[config.mk]
export PLATFORM = asap7
export DESIGN_NAME = hit_resolver
export DESIGN_NICKNAME = d
export VERILOG_FILES = /design/src/rtl/game_pkg.sv /design/src/rtl/box_overlap.sv /design/src/rtl/hit_resolver.sv
export SDC_FILE = /design/constraint.sdc
export NUM_CORES = 1
export LEC_CHECK = 0
export BUFFER_PORTS_ARGS = -buffer_cell BUFx3_ASAP7_75t_R
export CAP_MARGIN = 10
export CORE_MARGIN = 2
export CORE_UTILIZATION = 45
export CORNER = TC
export DETAILED_ROUTE_END_ITERATION = 10
export HOLD_SLACK_MARGIN = 10.0
export PLACE_DENSITY = 0.79
export SLEW_MARGIN = 10
export SYNTH_ARGS = -nofsm -noshare
export SYNTH_HDL_FRONTEND = slang
export SYNTH_SLANG_ARGS = --single-unit
[constraint.sdc]
# times in ps, capacitances in fF
create_clock -name clk -period 310 [get_ports clk]
set_input_delay 15.5 -clock clk [delete_from_list [all_inputs] [get_ports clk]]
set_output_delay 15.5 -clock clk [all_outputs]
set_load 3 [all_outputs]
[src/rtl/game_pkg.sv]
// Shared encodings for the fighting-game core: player FSM states, hit codes,
// box field slices, round states and winner codes.
package game_pkg;

  localparam logic [3:0] S_IDLE          = 4'd0;
  localparam logic [3:0] S_MOVEFORWARDS  = 4'd1;
  localparam logic [3:0] S_MOVEBACKWARDS = 4'd2;
  localparam logic [3:0] S_B_ATTACK_START = 4'd3;
  localparam logic [3:0] S_B_ATTACK_END  = 4'd4;
  localparam logic [3:0] S_B_ATTACK_PULL = 4'd5;
  localparam logic [3:0] S_D_ATTACK_START = 4'd6;
  localparam logic [3:0] S_D_ATTACK_END  = 4'd7;
  localparam logic [3:0] S_D_ATTACK_PULL = 4'd8;
  localparam logic [3:0] S_HITSTUN       = 4'd9;
  localparam logic [3:0] S_BLOCKSTUN     = 4'd10;

  localparam logic [1:0] HIT_NONE  = 2'b00;
  localparam logic [1:0] HIT_BASIC = 2'b01;
  localparam logic [1:0] HIT_DIR   = 2'b10;

  // Boxes are packed {x1,x2,y1,y2}, 10 bits each, x1 in the top field.
  localparam int X1_HI = 39;
  localparam int X1_LO = 30;
  localparam int X2_HI = 29;
  localparam int X2_LO = 20;
  localparam int Y1_HI = 19;
  localparam int Y1_LO = 10;
  localparam int Y2_HI = 9;
  localparam int Y2_LO = 0;

  typedef enum logic [0:0] {
    S_FIGHT = 1'b0,
    S_KO    = 1'b1
  } round_state_t;

  localparam logic [1:0] WIN_NONE = 2'b00;
  localparam logic [1:0] WIN_P1   = 2'b01;
  localparam logic [1:0] WIN_P2   = 2'b10;
  localparam logic [1:0] WIN_DRAW = 2'b11;

endpackage

[src/rtl/box_overlap.sv]
// Inclusive axis-aligned rectangle overlap test between two packed boxes.
module box_overlap
  import game_pkg::*;
(
  input  logic [39:0] box_a,
  input  logic [39:0] box_b,
  output logic        overlap
);

  logic [9:0] ax1, ax2, ay1, ay2;
  logic [9:0] bx1, bx2, by1, by2;

  assign ax1 = box_a[X1_HI:X1_LO];
  assign ax2 = box_a[X2_HI:X2_LO];
  assign ay1 = box_a[Y1_HI:Y1_LO];
  assign ay2 = box_a[Y2_HI:Y2_LO];
  assign bx1 = box_b[X1_HI:X1_LO];
  assign bx2 = box_b[X2_HI:X2_LO];
  assign by1 = box_b[Y1_HI:Y1_LO];
  assign by2 = box_b[Y2_HI:Y2_LO];

  assign overlap = (ax1 <= bx2) && (bx1 <= ax2) && (ay1 <= by2) && (by1 <= ay2);

endmodule

[src/rtl/hit_resolver.sv]
// Combat referee: resolves hits/blocks between two players and runs the KO round FSM.
// Optional block-meter regeneration is enabled by defining HIT_RESOLVER_BLOCK_REGEN_EN.
module hit_resolver
  import game_pkg::*;
#(
  parameter logic [2:0] HEALTH_INIT = 3'd5,
  parameter logic [2:0] BLOCK_INIT  = 3'd3,
  parameter logic [2:0] DMG_BASIC   = 3'd1,
  parameter logic [2:0] DMG_DIR     = 3'd2
`ifdef HIT_RESOLVER_BLOCK_REGEN_EN
  ,
  parameter int         REGEN_TICKS = 120
`endif
) (
  input  logic        clk,
  input  logic        rst,
  input  logic        restart,
  input  logic [3:0]  p1_state,
  input  logic [3:0]  p2_state,
  input  logic [39:0] p1_basic_box,
  input  logic [39:0] p1_dir_box,
  input  logic [39:0] p1_hurt_box,
  input  logic [39:0] p2_basic_box,
  input  logic [39:0] p2_dir_box,
  input  logic [39:0] p2_hurt_box,
  output logic [1:0]  p1_hit_flag,
  output logic [1:0]  p2_hit_flag,
  output logic [2:0]  p1_health,
  output logic [2:0]  p2_health,
  output logic [2:0]  p1_block,
  output logic [2:0]  p2_block,
  output logic        game_over,
  output logic [1:0]  winner
);

  // Index 0 = player 1, index 1 = player 2 throughout.
  logic [1:0][3:0]  st;
  logic [1:0][39:0] basic_box, dir_box, hurt_box;

  assign st        = {p2_state, p1_state};
  assign basic_box = {p2_basic_box, p1_basic_box};
  assign dir_box   = {p2_dir_box, p1_dir_box};
  assign hurt_box  = {p2_hurt_box, p1_hurt_box};

  round_state_t     round_q, round_d;
  logic [1:0]       winner_q, winner_d;
  logic [1:0]       latch_q, latch_d;
  logic [1:0][1:0]  flag_q, flag_d;
  logic [1:0][2:0]  health_q, health_d;
  logic [1:0][2:0]  block_q, block_d;

  logic [1:0] ov_basic, ov_dir, in_window, counted;
  logic [1:0] stunned, blocking, block_evt;
  logic [1:0][1:0] hit_code;

  genvar gi;
  generate
    for (gi = 0; gi < 2; gi++) begin : g_player
      // gi as attacker: its boxes against the opponent's hurt box.
      box_overlap u_basic (
        .box_a   (basic_box[gi]),
        .box_b   (hurt_box[1-gi]),
        .overlap (ov_basic[gi])
      );
      box_overlap u_dir (
        .box_a   (dir_box[gi]),
        .box_b   (hurt_box[1-gi]),
        .overlap (ov_dir[gi])
      );

      assign in_window[gi] = (st[gi] == S_B_ATTACK_END) || (st[gi] == S_D_ATTACK_END);
      assign hit_code[gi]  = (st[gi] == S_B_ATTACK_END) ? HIT_BASIC : HIT_DIR;
      assign counted[gi]   = (round_q == S_FIGHT) && !latch_q[gi] &&
                             (((st[gi] == S_B_ATTACK_END) && ov_basic[gi]) ||
                              ((st[gi] == S_D_ATTACK_END) && ov_dir[gi]));

      // gi as defender.
      assign stunned[gi]   = (st[gi] == S_HITSTUN) || (st[gi] == S_BLOCKSTUN);
      assign blocking[gi]  = (st[gi] == S_MOVEBACKWARDS) && (block_q[gi] != 3'd0);
      assign block_evt[gi] = counted[1-gi] && !stunned[gi] && blocking[gi];
    end
  endgenerate

`ifdef HIT_RESOLVER_BLOCK_REGEN_EN
  localparam int CW = (REGEN_TICKS > 1) ? $clog2(REGEN_TICKS) : 1;
  logic [1:0][CW-1:0] regen_q, regen_d;
`endif

  always_comb begin
    round_d  = round_q;
    winner_d = winner_q;
    latch_d  = latch_q;
    flag_d   = '0;
    health_d = health_q;
    block_d  = block_q;
`ifdef HIT_RESOLVER_BLOCK_REGEN_EN
    regen_d  = regen_q;
`endif
    if (round_q == S_KO) begin
      for (int a = 0; a < 2; a++) begin
        latch_d[a] = in_window[a] ? latch_q[a] : 1'b0;
      end
      if (restart) begin
        round_d  = S_FIGHT;
        winner_d = WIN_NONE;
        latch_d  = '0;
        health_d = {HEALTH_INIT, HEALTH_INIT};
        block_d  = {BLOCK_INIT, BLOCK_INIT};
`ifdef HIT_RESOLVER_BLOCK_REGEN_EN
        regen_d  = '0;
`endif
      end
    end else begin
      for (int a = 0; a < 2; a++) begin
        latch_d[a] = in_window[a] ? (latch_q[a] | counted[a]) : 1'b0;
        // A stunned defender swallows the hit: latch set, nothing else changes.
        if (counted[a] && !stunned[1-a]) begin
          flag_d[1-a] = hit_code[a];
          if (blocking[1-a]) begin
            block_d[1-a] = block_q[1-a] - 3'd1;
          end else if (hit_code[a] == HIT_BASIC) begin
            health_d[1-a] = (health_q[1-a] < DMG_BASIC) ? 3'd0 : health_q[1-a] - DMG_BASIC;
          end else begin
            health_d[1-a] = (health_q[1-a] < DMG_DIR) ? 3'd0 : health_q[1-a] - DMG_DIR;
          end
        end
      end
`ifdef HIT_RESOLVER_BLOCK_REGEN_EN
      for (int p = 0; p < 2; p++) begin
        if (block_evt[p]) begin
          regen_d[p] = '0;
        end else if (block_q[p] < BLOCK_INIT) begin
          if (regen_q[p] == CW'(REGEN_TICKS - 1)) begin
            regen_d[p] = '0;
            block_d[p] = block_q[p] + 3'd1;
          end else begin
            regen_d[p] = regen_q[p] + 1'b1;
          end
        end else begin
          regen_d[p] = '0;
        end
      end
`endif
      if ((health_q[0] == 3'd0) || (health_q[1] == 3'd0)) begin
        round_d  = S_KO;
        winner_d = {health_q[0] == 3'd0, health_q[1] == 3'd0};
      end
    end
  end

  always_ff @(posedge clk) begin
    if (rst) begin
      round_q  <= S_FIGHT;
      winner_q <= WIN_NONE;
      latch_q  <= '0;
      flag_q   <= '0;
      health_q <= {HEALTH_INIT, HEALTH_INIT};
      block_q  <= {BLOCK_INIT, BLOCK_INIT};
`ifdef HIT_RESOLVER_BLOCK_REGEN_EN
      regen_q  <= '0;
`endif
    end else begin
      round_q  <= round_d;
      winner_q <= winner_d;
      latch_q  <= latch_d;
      flag_q   <= flag_d;
      health_q <= health_d;
      block_q  <= block_d;
`ifdef HIT_RESOLVER_BLOCK_REGEN_EN
      regen_q  <= regen_d;
`endif
    end
  end

  assign p1_hit_flag = flag_q[0];
  assign p2_hit_flag = flag_q[1];
  assign p1_health   = health_q[0];
  assign p2_health   = health_q[1];
  assign p1_block    = block_q[0];
  assign p2_block    = block_q[1];
  assign game_over   = (round_q == S_KO);
  assign winner      = winner_q;

endmodule

==> flow_metrics.tcl, run 1 <==
set metrics [dict create \
    cp-start-kind "primary input" \
    ys_ff_latch 21 \
    multi_input_area_um2 63.80 \
    hpwl_um 2235 \
    die_h_um 17.14 \
    wl_m2_um 734 \
    synthesis.area_um2 77.64 \
    drive_gt1_share_pct 58.52 \
    ff2ff_path_depth 8 \
    finalSetupViolCount 0 \
    min_path_type "primary input to register" \
    pwr-share-comb_pct 69.8 \
    clk_pin_slew_worst_paths_ps 24 \
    synthArstFlopShare_pct 0 \
    rows 48 \
    max-slew-margin-rel_pct 69.22 \
    maxCapViolations 0 \
    grt_pass1_wl_um 3697 \
    rsz0062_at_grt "false" \
    arrival_ps 333 \
    cellLeakagePower_nw 98.02 \
    yosys_warnings 1 \
    synth_cell_types 46 \
    antenna_cells 0 \
    dr.pass1.iters 4 \
    dp.cells 1137 \
    clk_latency_ps 54 \
    wl_per_cell_um 2.087 \
    required_ps 352 \
    irDropWorstVdd_mv 2.047 \
    synthToLayoutAreaGrowth_pct 42.84 \
    slew_viol_final 0 \
    vias_per_cell 6.789 \
    swShare_pct 32.29 \
    io_buffers 269 \
    synth.yosys.seq_area_share_pct 7.887 \
    p_switching_mw 0.1459 \
    layout_commonest_cell "BUFx3" \
    seq_power_share_pct 17.9 \
    layout.cells.non_filler 1147 \
    finalPower_mw 0.4519 \
    cts_tree "done" \
    syn_nets 956 \
    ios 270 \
    period_share_pct 93.84 \
    groute.usage.overall_pct 9.441 \
    final_cell_mix "339 x BUFx3, 167 x INVx1, 81 x XNOR2x2, 38 x OA211x2" \
    layout.area.seq_um2 6.124 \
    intPower_mw 0.3059 \
    status "completed" \
    syn_inst 705 \
    power.density_mw_per_mm2 4075 \
    worstSetupPathType "primary input to register" \
    postCtsSetupBuffers 0 \
    root_buffer "BUFx4" \
    cts_sinks 21 \
    via_count 7787 \
    pwr-share-clk_pct 12.4 \
    drt-total-wl_um 2394 \
    path_max_fanout 3 \
    grt_pass1_vias 7648 \
    nFillCells 970 \
    tns_ps 0 \
    drt-initial-drc-count 146 \
    final-hold-violation-count 0 \
    finalNetCount 1303 \
    grt-ovfl-total 0 \
    floorplan.initialDensity_pct 45.84 \
    cts_resized 0 \
    min_path_cells 4 \
    gp_congestion 0.5888 \
    period_minus_slack_ps 290.9 \
    clock_skew_ps 4.008 \
    dieArea_um2 293.6 \
    drtAntennaViolNets 0 \
    route.detailed.drc 0 \
    cts_inserted_buffers 3 \
    die_x_um 17.14 \
    grt_max_degree 16 \
    end_kind "register" \
    syn_area_per_cell_um2 0.1101 \
    fmax_mhz 3438 \
    htree_levels 1 \
    synth_ff_type "DFFHQNx1" \
    core_region_area_um2 169.4 \
    m3WireLength_um 964 \
    dr_wl_m4_um 318 \
    tightest_slew_ps 98.49 \
    timing.hold.ws_ps 10.58 \
    clock_path_buffers 2 \
]
## sequential cells by signal, indices dropped and copies added, names as in the netlist
register	flops
p2_health	3
game_over	1
p2_block	3
winner	2
p2_hit_flag	2
p1_hit_flag	2
latch_q	2
p1_block	3
p1_health	3
## power by group through the flow
stage	registers, mW	clock network [mW]	logic (mW)
4_1_cts	0.0807	0.0562	0.316
5_1_grt	0.0807	0.0589	0.328
3_5_place_dp	0.0841	0	0.314
6_report	0.0807	0.0559	0.315
2_1_floorplan	0.0840	0	0.177
3_3_place_gp	0.0841	0	0.312
## cell families (layout without fill, tap and decap cells)
group / count (synthesis) / after routing / synth area share [%]
xor gates and xnor gates: 100 / 100 / 20.71
adders and majority gates: 23 / 23 / 3.887
buffers and inverters: 173 / 519 / 9.934
and+or+nand+nor: 179 / 179 / 21.99
AOI/OAI and AO/OA: 209 / 209 / 35.59
DFF: 21 / 21 / 7.887
## critical path, stage by stage
cell,delay (ps)
BUFx3,18
XNOR2x1,21
OA211x2,37
OA211x2,38
AND5x1,22
OR5x1,45
AOI211x1,27
AO21x1,29
AO21x1,22
AND5x2,40
BUFx2,18
## area by class of cell
class                   count  area share [%]
repair buffers            346           27.27
flip-flops and latches     21           5.522
clock buffers               4          0.4602
inverters                 169           6.692
well taps                  96           2.524
multi-input cells         511           57.53
## per-stage QoR
step | setup slack, ps | area (um2) | utilization, %
after floorplan | 7.803 | 77.64 | -
after global placement | -22.07 | 109.9 | 64.92
after detailed placement | -25.91 | 109.9 | 64.92
after CTS | 19.04 | 110.9 | 65.48
after global routing | 9.248 | 110.9 | 65.48
final | 19.10 | 110.9 | 65.48
## synthesized netlist by cell type (2+ instances only)
library cell	n	share of area, %
NAND2x1	33	3.7
OA222x2	9	2.0
NOR3x1	3	0.62
OA31x2	2	0.56
AO221x1	9	1.7
AND3x1	25	2.8
OR2x2	9	1.0
AOI22x1	9	1.7
OA33x2	2	0.38
AND4x1	23	3.0
INVx1	167	9.4
OA211x2	38	5.7
AND2x2	33	3.7
DFFHQNx1	21	7.9
BUFx2	4	0.38
AO222x2	5	1.1
OR5x1	3	0.45
NAND3x1	2	0.41
AOI21x1	10	1.5
INVx2	2	0.15
AOI221x1	6	1.6
OR3x1	14	1.6
AND5x1	4	0.60
AO32x1	6	0.90
AO31x2	7	2.1
XNOR2x1	3	0.68
AO21x1	25	2.8
AOI211x1	6	1.4
OR4x1	12	1.6
AND3x2	2	0.26
XOR2x2	16	3.3
OA22x2	9	1.7
XNOR2x2	81	17
NOR2x1	12	1.4
MAJx2	23	3.9
OAI22x1	7	1.3
OA21x2	20	2.6
OAI21x1	11	1.7
AO22x1	25	4.2
## what timing repair did
action,4_1_cts,5_1_grt
endpoints found under the setup margin,0,0
endpoints found under the hold margin,6,0
hold buffers,6,0
## worst paths after layout
| check | startpoint | to | slack, ps |
|---|---|---|---|
| setup reg to reg | p1_block[0] | p1_health[1] | 36 |
| setup / recovery | p1_hurt_box[28] | latch_q[1] | 19 |
| hold / removal | restart | game_over | 11 |
| hold reg to reg | p1_health[2] | p1_health[2] | 61 |
## per-layer routing
metal / part of all wire, % / GRT usage, % / up-vias
M3: 40 / 16.61 / 525
M4: 13 / 5.969 / 231
M7: 0 / 0 / -
M6: 0 / 0 / 0
M2: 31 / 16.15 / 3833
M1: - / - / 3198
M5: 16 / 8.378 / 0
Power figures use the tool's default switching activity.
==> run 2: changes to the inputs <==
Settings changed: PLACE_DENSITY 0.79 to 0.76.
Clock period 310 ps to 270 ps, I/O delays scaled along.
==> run 2 against run 1 <==
Non-clock buffer count is 70 higher; register-to-register slack worse by 17 ps; cell count is 6.1% higher; total power is 18% higher; die area stayed put; via count is 5.2% higher; critical path type unchanged; highest routed layer unchanged.
==> flow_metrics.tcl, run 2 (synthesized netlist as in run 1, its figures left out) <==
set metrics [dict create \
    drt-initial-drc-count 139 \
    via_count 8191 \
    drive_gt1_share_pct 61.55 \
    tightest_slew_ps 101.4 \
    crit_chain "BUFx3 -> INVx5 -> AO222x2 -> OR4x1 -> AND2x2 -> OA33x2 -> AO31x2 -> AO21x2 -> AO21x1 -> OA211x2" \
    ctsHoldBuffers 6 \
    core_region_area_um2 169.4 \
    synthToLayoutAreaGrowth_pct 50.97 \
    required_ps 319 \
    die_x_um 17.14 \
    htree_levels 1 \
    postCtsSetupBuffers 0 \
    critPathSlowestCell "OR4x1" \
    groute.usage.overall_pct 10.07 \
    critPathTopFamily "compound AO/OA/AOI/OAI gates" \
    gp_congestion 0.5891 \
    rsz0062_at_grt "false" \
    cp.buffers_inverters 2 \
    power.density_mw_per_mm2 4555 \
    dr.pass1.iters 4 \
    clock_path_buffers 2 \
    cts_resized 0 \
    dieArea_um2 293.6 \
    grt_use_m3_pct 19.47 \
    clk_latency_ps 53 \
    min_path_type "primary input to register" \
    final-hold-violation-count 0 \
    cts_inserted_buffers 3 \
    cts_sinks 21 \
    floorplan.initialDensity_pct 45.84 \
    path_max_fanout 6 \
    hpwl_um 2396 \
    m4_usage_pct 5.288 \
    drtAntennaViolNets 0 \
    period_share_pct 97.20 \
    layout.cells.non_filler 1217 \
    grt_max_degree 16 \
    wl_per_cell_um 2.105 \
    globalRoute.busiestLayer "M3" \
    status "completed" \
    period_minus_slack_ps 262.4 \
    grt_pass1_vias 7961 \
    grt-ovfl-total 0 \
    route.detailed.drc 0 \
    end_kind "register" \
    arrival_ps 311 \
    finalNetCount 1373 \
    root_buffer "BUFx4" \
    final_cell_mix "405 x BUFx3, 164 x INVx1, 81 x XNOR2x2, 38 x OA211x2" \
    io_buffers 269 \
    irDropWorstVdd_mv 2.184 \
    cellLeakagePower_nw 106.0 \
    vias_per_cell 6.730 \
    layout_commonest_cell "BUFx3" \
    ios 270 \
    fmax_mhz 3810 \
    worst_path_largest_cell_delay_ps 45 \
    cp-start-kind "primary input" \
    slew_viol_final 0 \
    maxCapViolations 0 \
    clk_pin_slew_worst_paths_ps 23 \
    die_h_um 17.14 \
    worstSetupPathType "primary input to register" \
    antenna_cells 0 \
    grt_pass1_wl_um 3921 \
    drt-total-wl_um 2562 \
    finalSetupViolCount 0 \
    clock_skew_ps 2.423 \
    final_util_pct 69.21 \
    dp.cells 1206 \
    cts_tree "done" \
    max-slew-margin-rel_pct 68.30 \
    rows 48 \
    use_m2_pct 18.16 \
]
[run 2: path summary, 6_finish.rpt]
kind | startpoint | end | slack (ps) | depth (start not counted)
hold reg to reg | p1_health[2] | p1_health[2] | 59 | 1
setup / recovery | p2_basic_box[19] | p1_block[1] | 8 | 10
setup reg to reg | p1_block[0] | p1_health[1] | 19 | 8
hold / removal | restart | game_over | 12 | 4
[run 2: where the power goes]
group | internal (mW) | leakage [nW] | switching, mW
Clock | 0.0239 | 0.426 | 0.0281
Combinational | 0.243 | 101 | 0.146
Sequential | 0.0921 | 4.54 | 0.000437
Total | 0.359 | 106 | 0.175
[run 2: layout make-up]
cell class,count,area (um2)
repair buffers,416,36.52
flip-flops and latches,21,6.124
multi-input cells,511,63.83
clock buffers,4,0.3791
inverters,169,7.552
well taps,96,2.799
fillers,976,52.15
[run 2: worst min-delay path, delay by kind of cell]
kind	cells	cell delay, ps
AOI/OAI and AO/OA	2	33
buffers and inverters	2	33
[run 2: per-stage QoR]
step | setup slack, ps | hold slack, ps | power (mW) | setup TNS (ps) | instance area (um2)
2_1_floorplan | -22.30 | 29.38 | 0.2998 | -196.5 | 77.80
3_3_place_gp | -48.56 | 38.97 | 0.4798 | -728.5 | 116.3
3_5_place_dp | -52.41 | 39.01 | 0.4828 | -787.8 | 116.3
4_1_cts | 8.868 | 10.60 | 0.5334 | 0 | 117.1
5_1_grt | 2.312 | 14.61 | 0.5515 | 0 | 117.2
6_report | 7.553 | 12.18 | 0.5339 | 0 | 117.2
[run 2: per-layer routing]
layer	vias up	wire length (um)
M1	3339	-
M2	4108	818
M3	532	1124
M4	212	316
M5	0	303
M6	0	0
M7	-	0
==> run 3: changes to the inputs <==
Settings changed: BUFFER_PORTS_ARGS -buffer_cell BUFx3_ASAP7_75t_R to -buffer_cell BUFx2_ASAP7_75t_R, CORE_UTILIZATION 45 to 38, PLACE_DENSITY 0.76 to 0.67, RECOVER_POWER set to 50.
==> run 3 against run 2 <==
Sequential power about the same; critical path depth is the same; utilization shrank 11 points; die area up 14%; wire length down 1.8%; cell count rose by 1.7%; clock power about the same; critical endpoint is now p1_hit_flag[0]; combinational power shrank 4%; global-route usage is 1.4 points lower; register-to-register slack improved by 4 ps; via count down 0.70%; critical path type unchanged; setup slack worse by 5.5 ps.
==> flow_metrics.tcl, run 3 (synthesized netlist as in run 1, its figures left out) <==
set metrics [dict create \
    m3WireLength_um 1016 \
    core_region_area_um2 199.4 \
    synthToLayoutAreaGrowth_pct 48.70 \
    fmax_mhz 3732 \
    required_ps 312 \
    period_share_pct 99.23 \
    clk_latency_ps 52 \
    status "completed" \
    timing.rr.end "p1_health[1]" \
    drive_gt1_share_pct 62.08 \
    layout_commonest_cell "BUFx2" \
    drt-total-wl_um 2517 \
    end_kind "register" \
    crit_chain "BUFx12f -> XNOR2x1 -> OA211x2 -> OA211x2 -> AND5x1 -> OR5x1 -> AOI211x1 -> AO21x1 -> AND3x1 -> AND3x2" \
    ff2ff_path_depth 8 \
    cellLeakagePower_nw 99.24 \
    grt_max_degree 16 \
    clk_pin_slew_worst_paths_ps 23 \
    power.density_mw_per_mm2 4472 \
    cts_sinks 21 \
    floorplan.initialDensity_pct 38.94 \
    via_count 8134 \
    die_h_um 18.29 \
    timing.hold.ws_ps 12.78 \
    wl_per_cell_um 2.033 \
    route.detailed.drc 0 \
    irDropWorstVdd_mv 2.140 \
    antenna_cells 0 \
    wl_m2_um 854 \
    final_cell_mix "266 x BUFx2, 163 x INVx1, 152 x BUFx3, 81 x XNOR2x2, 38 x OA211x2" \
    path_max_fanout 3 \
    gp_congestion 0.5793 \
    hpwl_um 2331 \
    highest_layer "M5" \
    dr.pass1.iters 4 \
    vias_per_cell 6.570 \
    tightest_slew_ps 100.7 \
    cp.buffers_inverters 1 \
    maxCapViolations 0 \
    finalSetupViolCount 0 \
    period_minus_slack_ps 267.9 \
    ios 270 \
    cts_inserted_buffers 3 \
    holdPathEnd "winner[1]" \
    hold_start "rst" \
    slew_viol_final 0 \
    clock_skew_ps 2.258 \
    io_buffers 269 \
    worstSetupPathType "primary input to register" \
    grt-ovfl-total 0 \
    path_depth 10 \
    dieArea_um2 334.6 \
    critPathSlowestCell "OR5x1" \
    grt_pass1_wl_um 3826 \
    drt-initial-drc-count 150 \
    dr_wl_m4_um 357 \
    finalNetCount 1386 \
    startpoint "p2_dir_box[39]" \
    drtAntennaViolNets 0 \
    groute.usage.overall_pct 8.635 \
    cpMostUsedCell "OA211x2" \
    cp-start-kind "primary input" \
    clock_path_buffers 2 \
    worst_path_largest_cell_delay_ps 47 \
    arrival_ps 310 \
    htree_levels 1 \
    rows 52 \
    grt_pass1_vias 7865 \
    die_x_um 18.29 \
    tns_ps 0 \
    rrSetupSlack_ps 23 \
    rsz0062_at_grt "true" \
    final-hold-violation-count 0 \
    root_buffer "BUFx4" \
    cts_tree "done" \
    max-slew-margin-rel_pct 68.52 \
    r2r_start "p1_block[1]" \
    min_path_cells 4 \
    critPathTopFamily "compound AO/OA/AOI/OAI gates" \
    min_path_type "primary input to register" \
]
==> run 3: cell types whose count changed in the layout (fill, tap and decap cells not counted) <==
| cell | change |
|---|---|
| INVx1 | -1 |
| BUFx3 | -253 |
| INVx2 | +1 |
| BUFx6f | +3 |
| BUFx12f | +2 |
| BUFx2 | +258 |
| BUFx4f | +3 |
==> run 3: cell type report <==
cell class | count | area, um2
Fill cell | 1142 | 83.95
Clock buffer | 4 | 0.3791
Sequential cell | 21 | 6.124
Timing Repair Buffer | 429 | 34.51
Multi-Input combinational cell | 511 | 63.83
Inverter | 169 | 7.567
Tap cell | 104 | 3.033
==> run 3: metrics by stage <==
step | total power [mW] | setup WS (ps) | instance area, um2 | std cells | util, %
3_5_place_dp | 0.4638 | -61.77 | 113.9 | 1228 | 57.13
6_report | 0.5163 | 2.071 | 115.4 | 1238 | 57.90
5_1_grt | 0.5363 | -3.901 | 115.4 | 1238 | 57.90
2_1_floorplan | 0.2998 | -22.30 | 77.80 | 705 | -
3_3_place_gp | 0.4622 | -58.89 | 113.9 | 1228 | 57.13
4_1_cts | 0.5144 | 0.2114 | 114.6 | 1236 | 57.48
==> run 3: worst max path at each step <==
stage                                end  slack, ps
after global placement      p1_health[0]        -59
after CTS                   p1_health[0]        0.2
after floorplan             p1_health[0]        -22
after detailed placement    p1_health[0]        -62
after global routing      p1_hit_flag[1]         -4
final                     p1_hit_flag[0]          2
==> run 3: worst min-delay path: cells and delay by family <==
kind | cells | cell delay (ps)
AOI/OAI and AO/OA | 1 | 11
buffers and inverters | 3 | 55
==> run 3: power by group <==
| part | internal (mW) | switching, mW |
|---|---|---|
| sequential | 0.0921 | 0.000535 |
| clock | 0.0238 | 0.0279 |
| combinational | 0.227 | 0.145 |
| total | 0.343 | 0.173 |
==> run 3: repair_timing <==
action	CTS	global route
endpoints found under the setup margin	1	7
setup buffers	0	2
hold buffers	4	0
hold endpoints to repair	4	0
resized for setup	2	18
gates cloned	0	0
pin swaps	4	18
==> run 3: metal layers <==
| layer | vias to the layer above | track usage, % |
|---|---|---|
| M7 | - | 0 |
| M2 | 4087 | 16.21 |
| M3 | 493 | 15.30 |
| M5 | 0 | 5.882 |
| M1 | 3365 | - |
| M4 | 189 | 5.547 |
| M6 | 0 | 0 |
